This run uses the IHP SG13G2 PDK with a modified .lib file. The gates' delay, capacitance and power values were changed, so the results differ from those of the original IHP SG13G2. The other PDK files (.lef, .gds, wire RC) are unchanged.

`src/rtl/nrs_est_pkg.sv`:
```
`default_nettype none
// ============================================================================
// Module      : nrs_est_pkg
// Description : Shared constants and helper for the NRS least-squares
//               estimator: default datapath widths, the 1/sqrt(2) constant,
//               the rounding constant and the sign-select add/sub helper.
// Revision    : 1.0 - initial release
// ============================================================================
package nrs_est_pkg;

   localparam int          NRS_WIDTH = 16;
   localparam int          NRS_FRAC  = 11;
   localparam logic [10:0] NRS_K     = 11'b10110101000;   // 1448/2048
   localparam int          NRS_ROUND = 1 << (NRS_FRAC - 1);

   // Working width of the add/sub helper; callers sign-extend into it and
   // truncate the result back to their own width.
   localparam int          SA_W      = 32;

   // (neg_a ? -a : a) + (neg_b ? -b : b): multiplying by +/-1 reduces to a
   // conditional negate, so no multiplier is needed.
   function automatic logic signed [SA_W-1:0] sign_add(
      input logic                   neg_a,
      input logic signed [SA_W-1:0] a,
      input logic                   neg_b,
      input logic signed [SA_W-1:0] b
   );
      logic signed [SA_W-1:0] ta;
      logic signed [SA_W-1:0] tb;
      ta = neg_a ? -a : a;
      tb = neg_b ? -b : b;
      return ta + tb;
   endfunction

endpackage
`default_nettype wire

```
`src/rtl/nrs_pingpong_buf.sv`:
```
`default_nettype none
// ============================================================================
// Module      : nrs_pingpong_buf
// Description : Two-bank estimate store. One write port, one registered read
//               port into the read bank, per-bank reserved/full flags and the
//               read-bank pointer. With NRS_SYM_AVG_EN defined an extra
//               combinational read port supplies the old value for the
//               averaging read-modify-write.
// Revision    : 1.0 - initial release
// ============================================================================
module nrs_pingpong_buf #(
   parameter int  WIDTH = 16,
   parameter int  DEPTH = 4,
   localparam int AW    = $clog2(DEPTH)
) (
   input  logic                  clk,
   input  logic                  rst,
   input  logic                  flush,
   input  logic                  wr_en,
   input  logic                  wr_bank,
   input  logic [AW-1:0]         wr_addr,
   input  logic signed [WIDTH:0] wr_data_r,
   input  logic signed [WIDTH:0] wr_data_i,
   input  logic                  wr_last,
   input  logic                  rsv_set,
   input  logic                  rsv_bank,
   output logic [1:0]            reserved,
`ifdef NRS_SYM_AVG_EN
   input  logic                  old_bank,
   input  logic [AW-1:0]         old_addr,
   output logic signed [WIDTH:0] old_r,
   output logic signed [WIDTH:0] old_i,
`endif
   input  logic [AW-1:0]         rd_addr,
   input  logic                  rd_done,
   output logic                  est_valid,
   output logic signed [WIDTH:0] rd_data_r,
   output logic signed [WIDTH:0] rd_data_i
);

   logic signed [WIDTH:0] mem_r [2*DEPTH];
   logic signed [WIDTH:0] mem_i [2*DEPTH];
   logic [1:0]            full;
   logic                  rd_bank;
   logic [1:0]            clr_mask;
   logic [1:0]            rsv_mask;
   logic [1:0]            full_mask;

   assign est_valid = full[rd_bank];

`ifdef NRS_SYM_AVG_EN
   assign old_r = mem_r[{old_bank, old_addr}];
   assign old_i = mem_i[{old_bank, old_addr}];
`endif

   // Storage: cleared only by reset, written from the end of the pipeline.
   always_ff @(posedge clk or negedge rst) begin
      if (!rst) begin
         for (int k = 0; k < 2*DEPTH; k++) begin
            mem_r[k] <= '0;
            mem_i[k] <= '0;
         end
      end else if (wr_en) begin
         mem_r[{wr_bank, wr_addr}] <= wr_data_r;
         mem_i[{wr_bank, wr_addr}] <= wr_data_i;
      end
   end

   // Registered read port; flush leaves the last read value in place.
   always_ff @(posedge clk or negedge rst) begin
      if (!rst) begin
         rd_data_r <= '0;
         rd_data_i <= '0;
      end else begin
         rd_data_r <= mem_r[{rd_bank, rd_addr}];
         rd_data_i <= mem_i[{rd_bank, rd_addr}];
      end
   end

   // Per-bank set/clear requests; a release only counts while the bank is full.
   always_comb begin
      clr_mask  = '0;
      rsv_mask  = '0;
      full_mask = '0;
      if (rd_done && full[rd_bank]) clr_mask[rd_bank]  = 1'b1;
      if (rsv_set)                  rsv_mask[rsv_bank] = 1'b1;
      if (wr_en && wr_last)         full_mask[wr_bank] = 1'b1;
   end

   // Bank flags and read pointer; both banks update independently so a
   // release and a completion on opposite banks in one cycle both land.
   always_ff @(posedge clk or negedge rst) begin
      if (!rst) begin
         reserved <= '0;
         full     <= '0;
         rd_bank  <= 1'b0;
      end else if (flush) begin
         reserved <= '0;
         full     <= '0;
         rd_bank  <= 1'b0;
      end else begin
         reserved <= (reserved & ~clr_mask) | rsv_mask;
         full     <= (full & ~clr_mask) | full_mask;
         if (clr_mask != 2'b00) rd_bank <= !rd_bank;
      end
   end

endmodule
`default_nettype wire

```
`src/rtl/nrs_ls_estimator.sv`:
```
`default_nettype none
// ============================================================================
// Module      : nrs_ls_estimator
// Description : Pipelined LS channel estimator for NB-IoT NRS pilots.
//               est = round(rx * conj(nrs)), nrs components +/-1/sqrt(2),
//               stored into a ping-pong buffer of DEPTH estimates per bank.
//               Optional build macro NRS_SYM_AVG_EN: two-symbol averaging,
//               each bank takes two passes and stores the rounded mean.
// Revision    : 1.0 - initial release
// ============================================================================
module nrs_ls_estimator
   import nrs_est_pkg::*;
#(
   parameter int              WIDTH = NRS_WIDTH,
   parameter int              FRAC  = NRS_FRAC,
   parameter logic [FRAC-1:0] K     = NRS_K,
   parameter int              DEPTH = 4,
   localparam int             AW    = $clog2(DEPTH)
) (
   input  logic                    clk,
   input  logic                    rst,
   input  logic                    flush,
   input  logic                    in_valid,
   output logic                    in_ready,
   input  logic signed [WIDTH-1:0] rx_r,
   input  logic signed [WIDTH-1:0] rx_i,
   input  logic                    nrs_r,
   input  logic                    nrs_i,
   output logic                    est_valid,
   input  logic [AW-1:0]           rd_addr,
   output logic signed [WIDTH:0]   rd_data_r,
   output logic signed [WIDTH:0]   rd_data_i,
   input  logic                    rd_done
);

   localparam int                   EW       = WIDTH + 1;
   localparam int                   PW       = WIDTH + FRAC + 2;
   localparam logic [AW-1:0]        LAST_IDX = AW'(DEPTH - 1);
   localparam logic signed [PW-1:0] ROUND    = PW'(1) << (FRAC - 1);

   logic                 accept;
   logic                 cnt_last;
   logic                 bank_done;
   logic [AW-1:0]        in_cnt;
   logic                 in_bank;
   logic [1:0]           reserved;
   logic signed [EW-1:0] sum_r_w;
   logic signed [EW-1:0] sum_i_w;
   logic signed [PW-1:0] k_ext;
   logic signed [EW-1:0] est_r_w;
   logic signed [EW-1:0] est_i_w;
   logic                 s1_valid;
   logic signed [EW-1:0] s1_sum_r;
   logic signed [EW-1:0] s1_sum_i;
   logic [AW-1:0]        s1_addr;
   logic                 s1_bank;
   logic                 s2_valid;
   logic signed [EW-1:0] s2_est_r;
   logic signed [EW-1:0] s2_est_i;
   logic [AW-1:0]        s2_addr;
   logic                 s2_bank;
   logic signed [EW-1:0] wr_data_r;
   logic signed [EW-1:0] wr_data_i;
   logic                 wr_last;
   logic                 wr_en;

   assign in_ready = !reserved[in_bank];
   assign accept   = in_valid && in_ready && !flush;
   assign cnt_last = (in_cnt == LAST_IDX);
   assign wr_en    = s2_valid && !flush;

`ifdef NRS_SYM_AVG_EN
   localparam int AVW = WIDTH + 2;

   logic [1:0]           pass;
   logic                 s1_pass;
   logic                 s2_pass;
   logic signed [EW-1:0] old_r;
   logic signed [EW-1:0] old_i;
   logic signed [EW-1:0] s2_old_r;
   logic signed [EW-1:0] s2_old_i;
   logic signed [AVW-1:0] avg_r;
   logic signed [AVW-1:0] avg_i;

   // A bank is handed over only after its second pass.
   assign bank_done = cnt_last && pass[in_bank];
   assign wr_last   = (s2_addr == LAST_IDX) && s2_pass;

   // Pass bit per bank flips each time that bank's index counter wraps.
   always_ff @(posedge clk or negedge rst) begin
      if (!rst) begin
         pass <= '0;
      end else if (flush) begin
         pass <= '0;
      end else if (accept && cnt_last) begin
         pass[in_bank] <= !pass[in_bank];
      end
   end

   // Averaging in one extra bit so the +1 rounding term cannot overflow.
   always_comb begin
      avg_r     = (AVW'(s2_old_r) + AVW'(s2_est_r) + AVW'(1)) >>> 1;
      avg_i     = (AVW'(s2_old_i) + AVW'(s2_est_i) + AVW'(1)) >>> 1;
      wr_data_r = s2_pass ? EW'(avg_r) : s2_est_r;
      wr_data_i = s2_pass ? EW'(avg_i) : s2_est_i;
   end

   // Side registers carrying the pass flag and the old word through the pipe.
   always_ff @(posedge clk or negedge rst) begin
      if (!rst) begin
         s1_pass  <= 1'b0;
         s2_pass  <= 1'b0;
         s2_old_r <= '0;
         s2_old_i <= '0;
      end else begin
         if (accept) s1_pass <= pass[in_bank];
         s2_pass  <= s1_pass;
         s2_old_r <= old_r;
         s2_old_i <= old_i;
      end
   end
`else
   assign bank_done = cnt_last;
   assign wr_last   = (s2_addr == LAST_IDX);
   assign wr_data_r = s2_est_r;
   assign wr_data_i = s2_est_i;
`endif

   // Write index / bank tracking; DEPTH is a power of two so in_cnt wraps.
   always_ff @(posedge clk or negedge rst) begin
      if (!rst) begin
         in_cnt  <= '0;
         in_bank <= 1'b0;
      end else if (flush) begin
         in_cnt  <= '0;
         in_bank <= 1'b0;
      end else if (accept) begin
         in_cnt <= in_cnt + AW'(1);
         if (bank_done) in_bank <= !in_bank;
      end
   end

   // Conjugate product with +/-1 signs, then scale by K with round-half-up.
   always_comb begin
      sum_r_w = EW'(sign_add(nrs_r, SA_W'(rx_r), nrs_i, SA_W'(rx_i)));
      sum_i_w = EW'(sign_add(nrs_r, SA_W'(rx_i), !nrs_i, SA_W'(rx_r)));
      k_ext   = PW'($signed({1'b0, K}));
      est_r_w = EW'((PW'(s1_sum_r) * k_ext + ROUND) >>> FRAC);
      est_i_w = EW'((PW'(s1_sum_i) * k_ext + ROUND) >>> FRAC);
   end

   // Two-stage pipeline: S1 holds the sums, S2 holds the rounded estimate.
   always_ff @(posedge clk or negedge rst) begin
      if (!rst) begin
         s1_valid <= 1'b0;
         s1_sum_r <= '0;
         s1_sum_i <= '0;
         s1_addr  <= '0;
         s1_bank  <= 1'b0;
         s2_valid <= 1'b0;
         s2_est_r <= '0;
         s2_est_i <= '0;
         s2_addr  <= '0;
         s2_bank  <= 1'b0;
      end else begin
         s1_valid <= accept;
         s2_valid <= s1_valid && !flush;
         if (accept) begin
            s1_sum_r <= sum_r_w;
            s1_sum_i <= sum_i_w;
            s1_addr  <= in_cnt;
            s1_bank  <= in_bank;
         end
         s2_est_r <= est_r_w;
         s2_est_i <= est_i_w;
         s2_addr  <= s1_addr;
         s2_bank  <= s1_bank;
      end
   end

   nrs_pingpong_buf #(
      .WIDTH (WIDTH),
      .DEPTH (DEPTH)
   ) u_buf (
      .clk       (clk),
      .rst       (rst),
      .flush     (flush),
      .wr_en     (wr_en),
      .wr_bank   (s2_bank),
      .wr_addr   (s2_addr),
      .wr_data_r (wr_data_r),
      .wr_data_i (wr_data_i),
      .wr_last   (wr_last),
      .rsv_set   (accept && bank_done),
      .rsv_bank  (in_bank),
      .reserved  (reserved),
`ifdef NRS_SYM_AVG_EN
      .old_bank  (s1_bank),
      .old_addr  (s1_addr),
      .old_r     (old_r),
      .old_i     (old_i),
`endif
      .rd_addr   (rd_addr),
      .rd_done   (rd_done),
      .est_valid (est_valid),
      .rd_data_r (rd_data_r),
      .rd_data_i (rd_data_i)
   );

endmodule
`default_nettype wire

```
`config.mk`:
```
export PLATFORM = ihp-sg13g2
export DESIGN_NAME = nrs_ls_estimator
export DESIGN_NICKNAME = d
export VERILOG_FILES = /design/src/rtl/nrs_est_pkg.sv /design/src/rtl/nrs_pingpong_buf.sv /design/src/rtl/nrs_ls_estimator.sv
export SDC_FILE = /design/constraint.sdc
export NUM_CORES = 1
export LEC_CHECK = 0
export ABC_AREA = 1
export BUFFER_PORTS_ARGS = -buffer_cell sg13g2_buf_4
export CORE_ASPECT_RATIO = 0.8
export CORE_MARGIN = 24
export CORE_UTILIZATION = 45
export CTS_CLUSTER_DIAMETER = 100
export DETAILED_ROUTE_END_ITERATION = 6
export LIB_FILES = /design/modified/sg13g2_stdcell_typ_1p20V_25C.lib
export PLACE_DENSITY = 0.64
export SLEW_MARGIN = 20
export SYNTH_ARGS = -nofsm -noshare
export SYNTH_HDL_FRONTEND = slang
export SYNTH_SLANG_ARGS = --single-unit
```
`constraint.sdc`:
```
create_clock -name clk -period 8.4 [get_ports clk]
set_input_delay 0.42 -clock clk [delete_from_list [all_inputs] [get_ports clk]]
set_output_delay 0.42 -clock clk [all_outputs]
set_load 0.02 [all_outputs]
```
`ihp-sg13g2_excerpts/config.mk`:
```
# Some lines of ihp-sg13g2/config.mk
# The design's config.mk overrides what is set with ?=.
export DONT_USE_CELLS += \
sg13g2_lgcp_1 \
sg13g2_sighold \
sg13g2_slgcp_1 \
sg13g2_dfrbp_2
export MIN_ROUTING_LAYER    ?= Metal2
export MAX_ROUTING_LAYER    ?= Metal5
```
`ihp-sg13g2_excerpts/tech.lef`:
```
# Some lines of ihp-sg13g2/lef/sg13g2_tech.lef
LAYER Metal1
  TYPE ROUTING ;
  DIRECTION HORIZONTAL ;
  PITCH 0.42 ;
  WIDTH 0.16 ;
END Metal1
LAYER Metal2
  TYPE ROUTING ;
  DIRECTION VERTICAL ;
  PITCH 0.48 ;
  WIDTH 0.20 ;
END Metal2
LAYER Metal3
  TYPE ROUTING ;
  DIRECTION HORIZONTAL ;
  PITCH 0.42 ;
  WIDTH 0.20 ;
END Metal3
LAYER Metal4
  TYPE ROUTING ;
  DIRECTION VERTICAL ;
  PITCH 0.48 ;
  WIDTH 0.20 ;
END Metal4
LAYER Metal5
  TYPE ROUTING ;
  DIRECTION HORIZONTAL ;
  PITCH 0.42 ;
  WIDTH 0.20 ;
END Metal5
# Some lines of ihp-sg13g2/lef/sg13g2_stdcell.lef
SITE CoreSite
  CLASS CORE ;
  SIZE 0.48 BY 3.78 ;
END CoreSite
```
`ihp-sg13g2_excerpts/setRC.tcl`:
```
# Some lines of ihp-sg13g2/setRC.tcl
# Resistance in kohm and capacitance in pF, per um of wire. Final timing uses extracted values instead.
set_layer_rc -layer Metal2 -resistance 2.53519E-03 -capacitance 1.69121E-04
set_layer_rc -layer Metal3 -resistance 1.54329E-03 -capacitance 1.82832E-04
set_layer_rc -layer Metal4 -resistance 6.31424E-04 -capacitance 1.66454E-04
set_layer_rc -layer Metal5 -resistance 6.84051E-04 -capacitance 8.57431E-05
set_wire_rc -signal -resistance 2.07259E-03 -capacitance 1.73072E-04
set_wire_rc -clock -resistance 2.48603E-03 -capacitance 1.44812E-04
```
`ihp-sg13g2_excerpts/modified/cells.lib`:
```
/* modified .lib: these are not the original PDK's values */
/* Excerpt of the modified library that the flow read. It holds, for a selection of cell families,
   the type with the most total area after synthesis of the first run. Some cells of the worst setup
   path after layout of the first run are included. Delay tables are given for some arcs of that
   path, cut to the rows and columns near its slews and loads. Where several tables fit an arc's
   edges, the slowest sets its delay; tables that set no delay on this path are left out. Further
   tables are examples, with their first few index points only. Everything else is left out. */
/* /design/modified/sg13g2_stdcell_typ_1p20V_25C.lib (modified) */
library (sg13g2_stdcell_typ_1p20V_25C) {
  delay_model : table_lookup;
  capacitive_load_unit (1,pf);
  leakage_power_unit : "1pW";
  time_unit : "1ns";
  voltage_unit : "1V";
  nom_voltage : 1.2;
  power_lut_template (POWER_7x7ds1) {
    variable_1 : input_transition_time;
    variable_2 : total_output_net_capacitance;
  }
  lu_table_template (TIMING_DELAY_7x7ds1) {
    variable_1 : input_net_transition;
    variable_2 : total_output_net_capacitance;
  }
  power_lut_template (passive_POWER_7x1ds1) {
    variable_1 : input_transition_time;
  }
  cell (sg13g2_a21o_1) {
    area : 12.7008;
    cell_leakage_power : 368.83;
    pin (X) {
      direction : "output";
      function : "((A1*A2)+B1)";
      max_capacitance : 0.3;
      timing () {
        related_pin : "A1";
        timing_sense : positive_unate;
        timing_type : combinational;
        cell_rise (TIMING_DELAY_7x7ds1) {
          index_1 ("0.0186, 0.0966");
          index_2 ("0.001, 0.0234");
          values ( \
            "0.143768, 0.269599", \
            "0.207625, 0.333677" \
          );
        }
      }
    }
    pin (A1) {
      direction : "input";
      capacitance : 0.00394049;
      rise_capacitance : 0.00392947;
      fall_capacitance : 0.00395153;
    }
    pin (A2) {
      direction : "input";
      capacitance : 0.00407064;
      rise_capacitance : 0.00413452;
      fall_capacitance : 0.00400676;
    }
    pin (B1) {
      direction : "input";
      capacitance : 0.00381586;
      rise_capacitance : 0.00390914;
      fall_capacitance : 0.0037226;
    }
  }
  cell (sg13g2_and2_1) {
    area : 9.072;
    cell_leakage_power : 198.158;
    pin (X) {
      direction : "output";
      function : "(A*B)";
      max_capacitance : 0.3;
      timing () {
        related_pin : "A";
        timing_sense : positive_unate;
        timing_type : combinational;
        cell_rise (TIMING_DELAY_7x7ds1) {
          index_1 ("0.0186, 0.0966, 0.174");
          index_2 ("0.001, 0.0234, 0.039");
          values ( \
            "0.0875127, 0.178308, 0.235996", \
            "0.130003, 0.222083, 0.279671", \
            "0.157887, 0.251057, 0.308943" \
          );
        }
      }
    }
    pin (A) {
      direction : "input";
      capacitance : 0.00358501;
      rise_capacitance : 0.00358756;
      fall_capacitance : 0.00358244;
    }
    pin (B) {
      direction : "input";
      capacitance : 0.00357593;
      rise_capacitance : 0.00365119;
      fall_capacitance : 0.00350066;
    }
  }
  cell (sg13g2_buf_1) {
    area : 7.2576;
    cell_leakage_power : 280.205;
    pin (X) {
      direction : "output";
      function : "A";
      max_capacitance : 0.3;
      timing () {
        related_pin : "A";
        timing_sense : positive_unate;
        timing_type : combinational;
        cell_rise (TIMING_DELAY_7x7ds1) {
          index_1 ("0.0966, 0.174, 0.3294, 0.6408");
          index_2 ("0.001, 0.0234, 0.039, 0.0648, 0.108");
          values ( \
            "0.132759, 0.238765, 0.3086, 0.423504, 0.616038", \
            "0.166061, 0.273246, 0.342949, 0.458046, 0.650323", \
            "0.212653, 0.324326, 0.393898, 0.508475, 0.700526", \
            "0.27529, 0.398413, 0.467387, 0.581819, 0.773157" \
          );
        }
      }
    }
    pin (A) {
      direction : "input";
      capacitance : 0.00334982;
      rise_capacitance : 0.00339324;
      fall_capacitance : 0.00330639;
    }
  }
  cell (sg13g2_buf_4) {
    area : 14.5152;
    pin (X) {
      direction : "output";
      function : "A";
      max_capacitance : 1.2;
      timing () {
        related_pin : "A";
        timing_sense : positive_unate;
        timing_type : combinational;
        cell_rise (TIMING_DELAY_7x7ds1) {
          index_1 ("0.0966, 0.174, 0.3294");
          index_2 ("0.001, 0.0936");
          values ( \
            "0.180099, 0.302966", \
            "0.22731, 0.354134", \
            "0.297626, 0.433035" \
          );
        }
      }
    }
    pin (A) {
      direction : "input";
      capacitance : 0.00547918;
      rise_capacitance : 0.00571162;
      fall_capacitance : 0.00524676;
    }
  }
  cell (sg13g2_dfrbpq_1) {
    area : 48.9888;
    cell_leakage_power : 898.508;
    pin (Q) {
      direction : "output";
      function : "IQ";
      max_capacitance : 0.3;
      timing () {
        related_pin : "CLK";
        timing_sense : non_unate;
        timing_type : rising_edge;
        cell_fall (TIMING_DELAY_7x7ds1) {
          index_1 ("0.0186, 0.0966, 0.174");
          index_2 ("0.0234, 0.039, 0.0648");
          values ( \
            "0.355501, 0.414343, 0.51146", \
            "0.41965, 0.478725, 0.575792", \
            "0.462582, 0.521592, 0.618628" \
          );
        }
      }
    }
    pin (CLK) {
      direction : "input";
      capacitance : 0.00310204;
      rise_capacitance : 0.00332567;
      fall_capacitance : 0.00284114;
      internal_power () {
        rise_power (passive_POWER_7x1ds1) {
          index_1 ("0.0186, 0.0966");
          values ( \
            "0.0177853, 0.0171634" \
          );
        }
      }
    }
    pin (D) {
      direction : "input";
      capacitance : 0.00158997;
      rise_capacitance : 0.00157867;
      fall_capacitance : 0.00160129;
    }
    pin (RESET_B) {
      direction : "input";
      capacitance : 0.00569706;
      rise_capacitance : 0.00570818;
      fall_capacitance : 0.00568779;
    }
    ff (IQ,IQN) {
      clear : "RESET_B'";
      clocked_on : "CLK";
      next_state : "D";
    }
  }
  cell (sg13g2_inv_1) {
    area : 5.4432;
    cell_leakage_power : 97.655;
    pin (Y) {
      direction : "output";
      function : "!(A)";
      max_capacitance : 0.3;
      timing () {
        related_pin : "A";
        timing_sense : negative_unate;
        timing_type : combinational;
        cell_rise (TIMING_DELAY_7x7ds1) {
          index_1 ("0.0966, 0.174");
          index_2 ("0.0234, 0.039, 0.0648");
          values ( \
            "0.123558, 0.167172, 0.236632", \
            "0.156199, 0.2049, 0.277374" \
          );
        }
      }
    }
    pin (A) {
      direction : "input";
      capacitance : 0.00430117;
      rise_capacitance : 0.0043788;
      fall_capacitance : 0.00422357;
    }
  }
  cell (sg13g2_nand2_1) {
    area : 7.2576;
    cell_leakage_power : 98.3072;
    pin (Y) {
      direction : "output";
      function : "!(A*B)";
      max_capacitance : 0.3;
      timing () {
        related_pin : "A";
        timing_sense : negative_unate;
        timing_type : combinational;
        cell_fall (TIMING_DELAY_7x7ds1) {
          index_1 ("0.0966, 0.174, 0.3294, 0.6408");
          index_2 ("0.001, 0.0234");
          values ( \
            "0.0534605, 0.167255", \
            "0.0664304, 0.20321", \
            "0.0841673, 0.259727", \
            "0.10932, 0.343122" \
          );
        }
      }
      internal_power () {
        related_pin : "B";
        rise_power (POWER_7x7ds1) {
          index_1 ("0.0186, 0.0966");
          index_2 ("0.001, 0.0234, 0.039");
          values ( \
            "0.00299231, 0.00321864, 0.00318078", \
            "0.0027583, 0.00300982, 0.00301779" \
          );
        }
      }
    }
    pin (A) {
      direction : "input";
      capacitance : 0.0032611;
      rise_capacitance : 0.00330823;
      fall_capacitance : 0.00321397;
    }
    pin (B) {
      direction : "input";
      capacitance : 0.00336528;
      rise_capacitance : 0.00349851;
      fall_capacitance : 0.00323203;
    }
  }
  cell (sg13g2_nor2_1) {
    area : 7.2576;
    cell_leakage_power : 141.799;
    pin (Y) {
      direction : "output";
      function : "!(A+B)";
      max_capacitance : 0.3;
      timing () {
        related_pin : "A";
        timing_sense : negative_unate;
        timing_type : combinational;
        cell_rise (TIMING_DELAY_7x7ds1) {
          index_1 ("0.0186, 0.0966, 0.174");
          index_2 ("0.001, 0.0234, 0.039");
          values ( \
            "0.0725699, 0.299146, 0.454464", \
            "0.113506, 0.352989, 0.508829", \
            "0.13575, 0.399969, 0.557797" \
          );
        }
      }
    }
    pin (A) {
      direction : "input";
      capacitance : 0.00334475;
      rise_capacitance : 0.0033134;
      fall_capacitance : 0.0033761;
    }
    pin (B) {
      direction : "input";
      capacitance : 0.00321097;
      rise_capacitance : 0.00329205;
      fall_capacitance : 0.00312987;
    }
  }
  cell (sg13g2_o21ai_1) {
    area : 9.072;
    cell_leakage_power : 303.936;
    pin (Y) {
      direction : "output";
      function : "!((A1+A2)*B1)";
      max_capacitance : 0.3;
      timing () {
        related_pin : "B1";
        timing_sense : negative_unate;
        timing_type : combinational;
        when : "(!A1 * A2)";
        cell_rise (TIMING_DELAY_7x7ds1) {
          index_1 ("0.0186, 0.0966");
          index_2 ("0.001, 0.0234, 0.039");
          values ( \
            "0.030143, 0.119442, 0.179574", \
            "0.0574908, 0.169344, 0.230783" \
          );
        }
      }
      internal_power () {
        related_pin : "B1";
        rise_power (POWER_7x7ds1) {
          index_1 ("0.0186, 0.0966, 0.174");
          index_2 ("0.001, 0.0234, 0.039");
          values ( \
            "0.0019678, 0.00256453, 0.00255567", \
            "0.00178959, 0.00229028, 0.00233556", \
            "0.00196188, 0.0021222, 0.00228064" \
          );
        }
      }
    }
    pin (A1) {
      direction : "input";
      capacitance : 0.00485503;
      rise_capacitance : 0.00498842;
      fall_capacitance : 0.00472164;
    }
    pin (A2) {
      direction : "input";
      capacitance : 0.00481046;
      rise_capacitance : 0.00507966;
      fall_capacitance : 0.00454127;
    }
    pin (B1) {
      direction : "input";
      capacitance : 0.00462187;
      rise_capacitance : 0.00475145;
      fall_capacitance : 0.00449228;
    }
  }
  cell (sg13g2_or2_1) {
    area : 9.072;
    cell_leakage_power : 180.385;
    pin (X) {
      direction : "output";
      function : "(A+B)";
      max_capacitance : 0.3;
      timing () {
        related_pin : "A";
        timing_sense : positive_unate;
        timing_type : combinational;
        cell_rise (TIMING_DELAY_7x7ds1) {
          index_1 ("0.0186, 0.0966, 0.174");
          index_2 ("0.001, 0.0234, 0.039");
          values ( \
            "0.0670764, 0.145586, 0.197271", \
            "0.111301, 0.190433, 0.242182", \
            "0.139821, 0.219988, 0.271688" \
          );
        }
      }
    }
    pin (A) {
      direction : "input";
      capacitance : 0.00288844;
      rise_capacitance : 0.00287738;
      fall_capacitance : 0.00289948;
    }
    pin (B) {
      direction : "input";
      capacitance : 0.00268763;
      rise_capacitance : 0.00274828;
      fall_capacitance : 0.00262697;
    }
  }
  cell (sg13g2_xnor2_1) {
    area : 14.5152;
    cell_leakage_power : 385.639;
    pin (Y) {
      direction : "output";
      function : "!(A^B)";
      max_capacitance : 0.3;
      timing () {
        related_pin : "A";
        timing_sense : non_unate;
        timing_type : combinational;
        cell_rise (TIMING_DELAY_7x7ds1) {
          index_1 ("0.0186, 0.0966, 0.174");
          index_2 ("0.001, 0.0234");
          values ( \
            "0.0641874, 0.21997", \
            "0.0966866, 0.257928", \
            "0.116876, 0.290713" \
          );
        }
      }
    }
    pin (A) {
      direction : "input";
      capacitance : 0.00668993;
      rise_capacitance : 0.00672943;
      fall_capacitance : 0.00665043;
    }
    pin (B) {
      direction : "input";
      capacitance : 0.00605509;
      rise_capacitance : 0.00608044;
      fall_capacitance : 0.00602974;
    }
  }
}
```
# results with the modified .lib
* Word-level counts from Yosys, hierarchy flattened
Index checks and enable logic that the tools add are counted.
** Word-level totals
- Word-level logic and storage cells :: 116
- Bits of input ports :: 41
- Register bits after elaboration :: 390
- Output and inout port bits :: 36
** Cells by class
- $lt $le $gt $ge :: 9
- Bitwise gates (word level) :: 7
- Muxes and demuxes :: 36
- $mul :: 2
- Add/subtract/negate cells :: 7
- Eq/ne operators :: 2
- Reductions and logical operators :: 20
** Operators by type and width (number)
- 136-bit bitwise mux :: 2
- 17-bit 2-to-1 mux :: 9
- 17-bit binary-select mux with 3-bit select :: 2
- 28-bit by 12-bit adder with 28-bit output (second input constant) :: 2
- 17-bit demux with 3-bit select :: 1
- 17-bit by 9-bit multiplier with 25-bit output (second input constant) :: 2
- 17-bit adder :: 2
- 16-bit negation with 17-bit output :: 2
- 2-bit 2-to-1 mux :: 7
- 1-bit 2-to-1 mux :: 12
- 1-bit logical AND :: 11
- 4-bit >= comparator (second input constant) :: 2
- 3-bit inverter with 4-bit output :: 2
- 2-bit nonzero test :: 4
- 1-bit by 2-bit < comparator with 1-bit output (second input constant) :: 3
- 2-bit AND :: 2
- 2-bit equality test (second input constant) :: 2
- 1-bit logical NOT :: 4
- 4-bit by 1-bit < comparator with 1-bit output (second input constant) :: 1
- 2-bit bitwise OR :: 2
- 1-bit demux with 1-bit select :: 3
- 1-bit >= comparator (second input constant) :: 3
- 2-bit by 1-bit adder with 2-bit output (second input constant) :: 1
- 2-bit inverter :: 1
- 2-bit AND reduction :: 1

* Depth between registers and ports, before layout
Gate-level depths: netlist of the first run.
- Depth after elaboration :: 9
- Mapped depth :: 42
- Depth with buffers taken out :: 42

* Modules after synthesis
A second synthesis of the first run with hierarchy kept.
** Unflattened totals
- Cell total of the unflattened synthesis :: 4123
- Area total of the unflattened synthesis :: 51641.5 um2
** Modules (own cells, without submodules)
- nrs_pingpong_buf :: times used 1, seq. area each 15235.5 um2, cells each 1737, area an instance 28324.6 um2
- nrs_ls_estimator :: times used 1, seq. area each 3821.1 um2, cells each 2386, area an instance 23316.9 um2

* Worst setup path before layout of the first run
Ideal clock, no wire load.
- Path kind :: reg-to-reg
- From :: reg s1_sum_r[4]
- To :: reg s2_est_r[12]
- Required time :: 8.178 ns
- Period minus slack after synthesis :: 3.301 ns
- Path slack :: 5.099 ns
- Setup time :: 0.222 ns
- Cell stages (with the launch flop) :: 32
- Arrival time :: 3.079 ns
- Buffers on the path :: 3
- Cells stage by stage :: dfrbpq_1 buf_16 nand2_2 nand2_1 nand2_1 nand3_1 nand3_1 buf_4 nand3_1 buf_4 nand2_1 nand2_2 nand3_1 nand2_2 inv_2 nand2_2 nand2_2 nand2_2 nand3_1 inv_1 nand2_2 inv_2 nand3_1 inv_2 nand3_1 inv_2 nand4_1 inv_2 nand3_1 inv_2 nand2_1 xnor2_1
** Between the ends
- Longest elaborated chain between the ends :: 2
** Ends and longest elaborated chain
- start: declaration :: line nrs_ls_estimator.sv:53 : logic signed [EW-1:0] s1_sum_r;
- start signal: assignment :: line nrs_ls_estimator.sv:169 : s1_sum_r <= sum_r_w;
- 17-bit by 9-bit multiplier with 25-bit output :: line nrs_ls_estimator.sv:148 : est_r_w = EW'((PW'(s1_sum_r) * k_ext + ROUND) >>> FRAC);
- 28-bit by 12-bit adder with 28-bit output :: line nrs_ls_estimator.sv:148
- named net est_r_w[12] :: line nrs_ls_estimator.sv:50 : logic signed [EW-1:0] est_r_w;
- end signal: assignment :: line nrs_ls_estimator.sv:174 : s2_est_r <= est_r_w;
- end: declaration :: line nrs_ls_estimator.sv:58 : logic signed [EW-1:0] s2_est_r;
The timed path passes the listed nets, and every way through them passes these cells.
A chain may end at the register's enable or synchronous reset.

* Final worst setup path of the first run
- From :: reg u_buf.rd_bank
- To :: out est_valid
** Between the ends
- Longest elaborated chain between the ends :: 2
** Ends and longest elaborated chain
- start: declaration :: line nrs_pingpong_buf.sv:44 : logic rd_bank;
- start signal: assignment :: line nrs_pingpong_buf.sv:104 : if (clr_mask != 2'b00) rd_bank <= !rd_bank;
- 1-bit 2-to-1 mux (not written as such) (2 in a row) :: line nrs_pingpong_buf.sv:49 : assign est_valid = full[rd_bank];
- end: declaration :: line nrs_ls_estimator.sv:29 : output logic est_valid,
No other way between the ends. The select of a mux whose other input is x is not followed.

* The excerpt's cells in the synthesized netlist of the first run
** Cells by type
- dfrbpq_1 :: number 389, area of all instances 19056.6 um2
- nand2_1 :: number 1307, area of all instances 9485.7 um2
- o21ai_1 :: number 565, area of all instances 5125.7 um2
- inv_1 :: number 422, area of all instances 2297.0 um2
- xnor2_1 :: number 98, area of all instances 1422.5 um2
- buf_1 :: number 137, area of all instances 994.3 um2
- and2_1 :: number 36, area of all instances 326.6 um2
- or2_1 :: number 32, area of all instances 290.3 um2
- buf_4 :: number 17, area of all instances 246.8 um2
- a21o_1 :: number 13, area of all instances 165.1 um2
- nor2_1 :: number 4, area of all instances 29.0 um2
- other types (17) :: number 938, area of all instances 9648.9 um2
- total :: number 3958, area of all instances 49088.6 um2

* Slew, load and delay along the final worst setup path of the first run
Extracted parasitics: loads include the wires, and delays are computed at the effective capacitance, not at the whole load.
** Launch
- Path kind :: reg-to-output
- Clock arrival at the launching flip-flop :: 0.5744 ns
** Arc by arc
- dfrbpq_1 :: arc CLK->Q, transitions rise->fall, wire delay to the input 0.0000 ns, input transition 0.0427 ns, fanout 6, output load 0.0295 pF, cell delay 0.3982 ns, output arrival 0.9726 ns
- inv_1 :: arc A->Y, transitions fall->rise, wire delay to the input 0.0002 ns, input transition 0.1630 ns, fanout 5, output load 0.0507 pF, cell delay 0.2306 ns, output arrival 1.2035 ns
- buf_1 :: arc A->X, transitions rise->rise, wire delay to the input 0.0024 ns, input transition 0.2142 ns, fanout 7, output load 0.0422 pF, cell delay 0.3704 ns, output arrival 1.5762 ns
- buf_1 :: arc A->X, transitions rise->rise, wire delay to the input 0.0005 ns, input transition 0.2841 ns, fanout 7, output load 0.0512 pF, cell delay 0.4321 ns, output arrival 2.0088 ns
- buf_1 :: arc A->X, transitions rise->rise, wire delay to the input 0.0012 ns, input transition 0.3417 ns, fanout 7, output load 0.0438 pF, cell delay 0.4180 ns, output arrival 2.4279 ns
- buf_1 :: arc A->X, transitions rise->rise, wire delay to the input 0.0005 ns, input transition 0.2952 ns, fanout 6, output load 0.0399 pF, cell delay 0.3862 ns, output arrival 2.8146 ns
- buf_1 :: arc A->X, transitions rise->rise, wire delay to the input 0.0009 ns, input transition 0.2696 ns, fanout 5, output load 0.0305 pF, cell delay 0.3361 ns, output arrival 3.1516 ns
- nand2_1 :: arc A->Y, transitions rise->fall, wire delay to the input 0.0004 ns, input transition 0.2100 ns, fanout 1, output load 0.0071 pF, cell delay 0.1102 ns, output arrival 3.2622 ns
- o21ai_1 :: arc B1->Y, transitions fall->rise, wire delay to the input 0.0001 ns, input transition 0.0819 ns, fanout 1, output load 0.0100 pF, cell delay 0.0955 ns, output arrival 3.3577 ns
- buf_4 :: arc A->X, transitions rise->rise, wire delay to the input 0.0001 ns, input transition 0.1593 ns, fanout 1, output load 0.0242 pF, cell delay 0.2498 ns, output arrival 3.6077 ns
** At the end point
- Arrival time :: 3.6082 ns
- Required time :: 7.9800 ns
- Path slack :: 4.3718 ns

# results with the modified .lib
==> run summary, run 1 <==
DIE HEIGHT = 343 um
Post-DP Area = 0.0499 sq mm
Top FF cell, synth = dfrbpq_1
Pins Over Slew Limit = 0
Status = completed
CP Capture Type = output port
Yosys top cell by area = dfrbpq_1
Worst r2r src = s1_sum_r[4]
Worst path required time = 7.98 ns
DRC viols = 0
CP Launch Point = u_buf.rd_bank
Relative slew margins = 79.3%
Router iterations before antenna repair = 4
Full die area = 0.143 sq mm
Metal4 global-route usage = 0.0498%
CTS Buffer Depth = 3
Syn Area/Cell = 12.4 sq um
Avg Vias per Cell = 5.83
Fill count = 6438
Post-CTS sizing = 0
Row count = 77
Crit path max fanout = 7
Drt initial violations = 1047
Final weighted congestion in routability-driven placement = 0.477
Die W = 417 um
Clk Latency, worst-skew pair = 0.60 ns
H-tree levels = 3
Most frequent CP cell = buf_1
Synth Instances = 3958
Reg clk slew, reported paths = 0.04 ns
Clock root buffer master = buf_16
Worst path max stage delay = 0.43 ns
Worst Setup Start Kind = flop
Final Setup Violations = 0
Vias = 24200
Final nets = 4183
RSZ-0062 raised after global routing = false
Synth warn = 1
Fin area = 0.0529 sq mm
Initial core utilization = 45.7%
Share of the synthesized area in the top cell type = 38.8%
TritonCTS clock tree = built
Clock sinks = 389
Net Count, Synth = 3999
Synth top area cells = dfrbpq_1, nand2_1, o21ai_1, nand3_1, inv_1
Top Ports = 77
Synth cell count leaders = nand2_1, o21ai_1, inv_1
Max Clock Freq = 0.248 GHz
Area of the multi-input gates = 0.0252 sq mm
Crit path time final = 4.03 ns
Vias in the first global route = 24600
Postcts setup bufs = 0
GR Layer Usage Metal3 = 14.9%
Sequential share of the synthesized area = 38.8%
FF+latch area = 0.0191 sq mm
WL/cell = 22.1 um
Total gr overflow = 0
I/O Buffers = 76
Share of cells above drive strength 1 = 8.08%
Final period util = 48.0%
Synthesis-stage register bit count = 389
Initial antenna violation count = 0
Hold WC Path Type = primary input to flop
Hold slack final = 0.172 ns
Post-Route Skew = 0.0219 ns
Kind of critical path = flop to output port
Routed WL = 91800 um
Largest net degree at the start of global routing = 9
CP arrival = 3.61 ns
Core footprint = 0.107 sq mm
Crit path max-delay cell type = buf_1
Taps Inserted = 0
Area Growth Syn to Fin = 7.71%
HPWL after DPL = 72900 um
Setup_tns = 0 ns
Distinct cell type count after synthesis = 28
Metal2 GRT Util = 18.6%
Max-fanout violation count = 0
Detail Route Antenna Nets = 0
CTS buffer count = 59
Slew @ Worst Pin = 0.518 ns
Gr busiest metal = Metal2
Final hold violations = 0
Mapped Area = 0.0491 sq mm
Hold_sp = flush
First-pass GRT wire length = 148000 um
GRT Total Usage = 8.29%
Hold-fix buffers, CTS = 0
Top-count cell post-synth = nand2_1
CP cell instances = inv_1, buf_1, buf_1, buf_1, buf_1, buf_1, nand2_1, o21ai_1, buf_4
Max cap viols = 0
## critical path, delay by kind of cell, from the launching register on
kind,cells,cell delay (ns)
and+or+nand+nor,1,0.11
DFF,1,0.40
buffers and inverters,7,2.43
AOI/OAI and AO/OA,1,0.10
## placed cells by master (no fill, tap or decap), drive strengths merged
| cell | n |
|---|---|
| nand4 | 13 |
| a21o | 13 |
| or2 | 32 |
| nand2 | 1433 |
| nand3b | 46 |
| xor2 | 60 |
| nand3 | 387 |
| antennanp | 1 |
| a21oi | 4 |
| a22oi | 1 |
| xnor2 | 98 |
| o21ai | 565 |
| dfrbpq | 389 |
| and2 | 36 |
| nor2b | 1 |
| inv | 485 |
| nand2b | 192 |
| buf | 388 |
| nor2 | 5 |
## per-layer routing
metal	vias to the layer above	wire [um]
Metal1	13100	-
Metal4	0	1580
Metal3	305	44000
Metal2	10800	46200
Metal5	-	0
## kinds of logic (layout without fill, tap and decap cells)
logic type	after synthesis	after routing	synth area share (%)
and+or+nand+nor	2145	2145	35.7
buffers and inverters	683	873	9.94
AOI/OAI and AO/OA	583	583	10.9
DFF	389	389	38.8
xor gates and xnor gates	158	158	4.67
other	0	1	0
## final timing paths
check	end	slack, ns	depth (start not counted)
setup / recovery	est_valid	4.37	9
hold / removal	u_buf.full[0]	0.17	3
setup reg to reg	s2_est_r[12]	4.56	30
hold reg to reg	s2_bank	0.37	0
max in group asynchronous	s2_est_i[10]	5.63	7
min in group asynchronous	u_buf.rd_data_i[12]	0.19	1
## layout make-up
cell class	instances	area share, %
antenna	1	0.0103
clock buffer	65	5.58
clock inverter	2	0.0412
inverter	483	5.28
multi-input combinational	2886	47.6
sequential	389	36.0
timing repair buffer	323	5.48
## registers in the layout, indices dropped and copies added (netlist names), 2 cells and up
name             flops
in_cnt               2
s1_addr              2
s1_sum_i            16
s1_sum_r            17
s2_addr              2
s2_est_i            17
s2_est_r            17
u_buf.full           2
u_buf.mem_i        136
u_buf.mem_r        136
u_buf.rd_data_i     17
u_buf.rd_data_r     17
u_buf.reserved       2
## per-stage QoR
stage / cells / setup WS (ns) / utilization, %
final: 4149 / 4.37 / 49.2
after global routing: 4148 / 4.08 / 49.2
after CTS: 4148 / 4.31 / 49.2
after detailed placement: 4081 / 4.58 / 46.4
after global placement: 4081 / 4.64 / 46.4
after floorplan: 3958 / 5.10 / -
Power of run 1 is not shown: default switching activity piles up to over one toggle a cycle in this logic, so the estimate is an artifact.
==> inputs of run 2 (changes only) <==
- ABC_AREA: 1 -> 0
- clock period: 8.4 -> 3.8 ns (I/O delays scaled with it)
# results with the modified .lib
==> run summary, run 2 <==
Status = finished with violations
Failing checks = setup timing
R2R cell count = 20
Synth warn = 1
Share of cells above drive strength 1 = 10.9%
Vias = 21300
Crit path max fanout = 5
Syn Area/Cell = 17.2 sq um
Setup_tns = -11.49 ns
Row count = 75
Synth top area cells = dfrbpq_1, mux2_1, xnor2_1, mux4_1, o21ai_1
Biggest regs = u_buf.mem_i (136), u_buf.mem_r (136)
Post-synthesis compound-gate area fraction = 9.99%
Share of the synthesized area in the top cell type = 40.5%
Routed WL = 89100 um
Worst path required time = 4.18 ns
Avg Vias per Cell = 6.09
I/O Buffers = 76
Most frequent cells in the layout = buf_1, dfrbpq_1, mux2_1
Synthesis-stage register bit count = 389
TritonCTS clock tree = built
Post-Route Skew = 0.0137 ns
Full die area = 0.138 sq mm
Simple-gate area share of the yosys netlist = 13.2%
Final weighted congestion in routability-driven placement = 0.483
Worst Setup Start Kind = flop
CP arrival = 5.08 ns
FF+latch area = 0.0191 sq mm
Net Count, Synth = 2769
Placed Cells incl. Taps = 3372
Final hold violations = 0
First-pass GRT wire length = 141000 um
Initial antenna violation count = 0
Drt initial violations = 950
Crit path max-delay cell type = dfrbpq_2
Clock sinks = 389
Final nets = 3533
Synth cell count leaders = dfrbpq_1, mux2_1, xnor2_1
Kind of critical path = flop to flop
Final std cells w/o fill = 3502
DRC viols = 0
Reg clk slew, reported paths = 0.04 ns
WL/cell = 25.4 um
CP cell instances = buf_2, and2_1, mux2_1, xnor2_1, xnor2_1, a221oi_1, buf_2, a21o_2, a22oi_1, buf_1, nand4_1, nor4_2, nand2b_2, a221oi_1, o21ai_1, and2_1, xnor2_1, nor4_2, nand2_1, xnor2_1
Max cap viols = 0
Sequential share of the synthesized area = 40.5%
Pre-CTS setup slack = -1.19 ns
GRT Total Usage = 8.24%
CP Capture Type = flop
Multiplexer share of the synthesized area = 18.5%
Post-Route Utilization = 55.4%
Mapped Area = 0.0470 sq mm
Setup ws final = -0.897 ns
Largest family of logic cells by synthesized area = multiplexers
Area of the multi-input gates = 0.0260 sq mm
Max Clock Freq = 0.213 GHz
HPWL after DPL = 69800 um
Crit path time final = 4.70 ns
Worst path max stage delay = 0.40 ns
Top FF cell, synth = dfrbpq_1
Die W = 409 um
Slew @ Worst Pin = 1.37 ns
Most frequent CP cell = xnor2_1
Synth Instances = 2728
Final period util = 124%
Pins Over Slew Limit = 0
Relative slew margins = 45.5%
Detail Route Antenna Nets = 0
Core footprint = 0.102 sq mm
Taps Inserted = 0
Max-fanout violation count = 0
Final Setup Violations = 23
Router iterations before antenna repair = 4
Most common cell after layout, fill and taps aside = buf_1
Top-count cell post-synth = dfrbpq_1
Distinct cell type count after synthesis = 37
Vias in the first global route = 22300
Clk Latency, worst-skew pair = 0.59 ns
Area Growth Syn to Fin = 20.7%
Initial core utilization = 45.9%
ANT cells = 0
RSZ-0062 raised after global routing = true
Hold WC Path Type = primary input to flop
CTS buffer count = 61
Flop2flop setup slack = -0.90 ns
Top Ports = 77
DIE HEIGHT = 337 um
XOR/XNOR Fraction of Synth Area = 12.8%
H-tree levels = 3
Total gr overflow = 0
CTS Buffer Depth = 3
Largest net degree at the start of global routing = 9
Fill count = 5397
Yosys top cell by area = dfrbpq_1
Clock root buffer master = buf_16
Hold Path Cell Cnt = 4
==> run 2: cell count changes after synthesis, moves of 69 or more <==
cell / delta
o21ai_1: -311
nand2b_1: -129
nand2_2: -125
nor2_1: +158
a21oi_1: +116
inv_1: -358
mux2_1: +334
nand3_1: -341
mux4_1: +69
xor2_1: +82
xnor2_1: +174
nand2_1: -1077
==> run 2: metrics by stage <==
stage | hold slack (ns) | area, sq um
after floorplan | 0.340 | 47500
after global placement | 0.360 | 52700
after detailed placement | 0.361 | 52700
after CTS | 0.0137 | 55900
after global routing | 0.0168 | 56800
final | 0.0682 | 56800
==> run 2: cell families after synthesis <==
logic type | after synthesis
compound gates | 478
xor+xnor | 414
buf+inv | 308
flops | 389
mux | 403
simple gates | 736
==> run 2: worst paths after layout <==
| check | endpoint | startpoint |
|---|---|---|
| setup / recovery | s2_est_i[13] | s1_sum_i[2] |
| setup reg to reg | s2_est_i[13] | s1_sum_i[2] |
| max in group asynchronous | u_buf.mem_r[70] | rst |
| hold / removal | in_cnt[0] | in_valid |
| hold reg to reg | s2_addr[1] | s1_addr[1] |
| min in group asynchronous | s1_valid | rst |
==> run 2: cell type report <==
| class | instances | area share (%) |
|---|---|---|
| Clock buffer | 68 | 5.26 |
| Timing Repair Buffer | 945 | 14.7 |
| Clock inverter | 5 | 0.0831 |
| Sequential cell | 389 | 33.6 |
| Inverter | 64 | 0.614 |
| Multi-Input combinational cell | 2031 | 45.7 |
==> run 2: worst max-delay path, delay by kind of cell, from the launching register on <==
| family | cells | cell delay (ns) |
|---|---|---|
| and+or+nand+nor | 7 | 1.44 |
| AOI/OAI and AO/OA | 5 | 1.16 |
| buffers and inverters | 3 | 0.68 |
| xor gates and xnor gates | 4 | 0.67 |
| DFF | 1 | 0.40 |
| muxes | 1 | 0.16 |
==> run 2: repair_timing <==
action                                  4_1_cts  5_1_grt
hold buffers                                  3        0
endpoints found under the hold margin         8        0
pin swaps                                    23       78
endpoints found under the setup margin       25       28
gates resized for setup                      23       89
setup buffers                                14       46
==> run 2: per-layer routing <==
| metal | track usage (%) | wire [um] |
|---|---|---|
| Metal5 | 0 | 29 |
| Metal4 | 0.00306 | 1600 |
| Metal3 | 13.9 | 40600 |
| Metal2 | 19.6 | 46900 |
Power of run 2 is left out for the same reason.
==> inputs of run 3 (changes only) <==
- CELL_PAD_IN_SITES_DETAIL_PLACEMENT: not set -> 2
- CELL_PAD_IN_SITES_GLOBAL_PLACEMENT: not set -> 2
- CORE_UTILIZATION: 45 -> 44
- PLACE_DENSITY: 0.64 -> 0.85
# results with the modified .lib
==> run summary, run 3 (synthesis gave the netlist of run 2 again) <==
Post-Route Skew = 0.0278 ns
Clock sinks = 389
Worst path max stage delay = 0.52 ns
RSZ-0062 raised after global routing = true
Clock root buffer master = buf_16
Top Ports = 77
Drt initial violations = 2222
H-tree levels = 3
Final hold violations = 0
Share of cells above drive strength 1 = 11.6%
FF+latch area = 0.0191 sq mm
First-pass GRT wire length = 217000 um
Biggest regs = u_buf.mem_i (136), u_buf.mem_r (136)
Hold WC Path Type = primary input to flop
ANT cells = 0
Kind of critical path = flop to flop
Largest net degree at the start of global routing = 9
Vias in the first global route = 25900
Max Clock Freq = 0.171 GHz
Area of the multi-input gates = 0.0261 sq mm
Worst path required time = 4.12 ns
Buffers & Inverters on Critical Path = 3
I/O Buffers = 76
Router iterations before antenna repair = 5
CP Launch Point = s1_sum_i[7]
Most common cell after layout, fill and taps aside = buf_1
DIE HEIGHT = 340 um
WL/cell = 47.2 um
Reg clk slew, reported paths = 0.05 ns
Initial antenna violation count = 1
Relative slew margins = 40.1%
DRC viols = 0
Total gr overflow = 0
Initial core utilization = 44.8%
Setup ws final = -2.05 ns
Routed WL = 167000 um
Avg Vias per Cell = 7.58
Hold_sp = flush
HPWL after DPL = 94900 um
Crit path time final = 5.85 ns
Flop2flop setup slack = -2.05 ns
Die W = 414 um
Delay-heaviest family, CP = simple AND/OR/NAND/NOR gates
CP cell instances = buf_1, buf_1, nor2b_1, nor2_1, xnor2_1, xnor2_1, buf_1, nor2_1, a21oi_2, xnor2_1, and2_1, a21oi_1, nand3b_1, o21ai_1, xor2_1, nor4_2, xor2_1
GRT Total Usage = 13.2%
Max-fanout violation count = 0
Failing checks = setup timing
Worst r2r src = s1_sum_i[7]
Full die area = 0.141 sq mm
Final weighted congestion in routability-driven placement = 0.481
Slew @ Worst Pin = 1.50 ns
Final nets = 3571
Hold slack final = 0.126 ns
CP arrival = 6.16 ns
Clk Latency, worst-skew pair = 0.61 ns
Area Growth Syn to Fin = 21.3%
Final period util = 154%
Crit path max fanout = 7
Max cap viols = 0
Core footprint = 0.105 sq mm
Worst Setup Start Kind = flop
CTS Buffer Depth = 3
CP Capture Type = flop
Row count = 76
Crit path max-delay cell type = nor4_2
CTS buffer count = 59
Detail Route Antenna Nets = 0
Most frequent cells in the layout = buf_1, dfrbpq_1, mux2_1
TritonCTS clock tree = built
Fill count = 6232
Taps Inserted = 0
Vias = 26800
Pins Over Slew Limit = 0
Status = finished with violations
Final Setup Violations = 29
## run 3: cell types whose count changed in the layout (fill, tap and decap cells not counted), sizes merged
cell and delta:
inv -3, dlygate4sd3 -1, buf +39
## run 3: repair_timing
action                     in CTS  in global routing
hold buffers                    2                  0
resized for setup              45                101
setup buffers                  40                 81
pin swaps                      27                112
setup endpoints to repair      28                 34
hold endpoints to repair        2                  0
## run 3: per-stage QoR
| stage | TNS, ns | area [sq um] | setup slack, ns | utilization, % | instances |
|---|---|---|---|---|---|
| 3_5_place_dp | -26.03 | 52500 | -1.66 | 50.1 | 3361 |
| 5_1_grt | -44.62 | 57100 | -2.33 | 54.4 | 3537 |
| 6_report | -36.18 | 57100 | -2.05 | 54.4 | 3537 |
| 4_1_cts | -25.44 | 56000 | -1.42 | 53.4 | 3465 |
| 2_1_floorplan | -7.42 | 47500 | -0.865 | - | 2728 |
| 3_3_place_gp | -14.36 | 52500 | -1.05 | 50.1 | 3361 |
## run 3: layer usage
metal	vias up	routed length, um	share of wire, %	GRT usage (%)
Metal1	11300	-	-	-
Metal2	13900	91700	55	35.7
Metal3	1513	61300	37	17.9
Metal4	17	13900	8.3	1.08
Metal5	-	87	0.052	0
## run 3: layout make-up
| class | count | area share (%) |
|---|---|---|
| Sequential cell | 389 | 33.4 |
| Multi-Input combinational cell | 2031 | 45.8 |
| Timing Repair Buffer | 985 | 15.0 |
| Clock buffer | 66 | 5.18 |
| Inverter | 64 | 0.610 |
| Clock inverter | 2 | 0.0382 |
## run 3: path summary, 6_finish.rpt
| path | endpoint | depth (start not counted) |
|---|---|---|
| worst max-delay path | s2_est_i[12] | 17 |
| worst min-delay path | u_buf.full[1] | 4 |
| worst max register to register | s2_est_i[12] | 17 |
| worst min register to register | s2_addr[0] | 0 |
| max in group asynchronous | s2_est_i[9] | 5 |
| min in group asynchronous | u_buf.mem_i[93] | 2 |
## run 3: worst register-to-register path: stages, from the launching register on
cell and delay, ns:
dfrbpq_2 0.43, buf_1 0.41, buf_1 0.39, nor2b_1 0.15, nor2_1 0.24, xnor2_1 0.25, xnor2_1 0.33, buf_1 0.33
nor2_1 0.20, a21oi_2 0.41, xnor2_1 0.33, and2_1 0.25, a21oi_1 0.29, nand3b_1 0.23, o21ai_1 0.24, xor2_1 0.27
nor4_2 0.52, xor2_1 0.30
Power of run 3 is left out for the same reason.
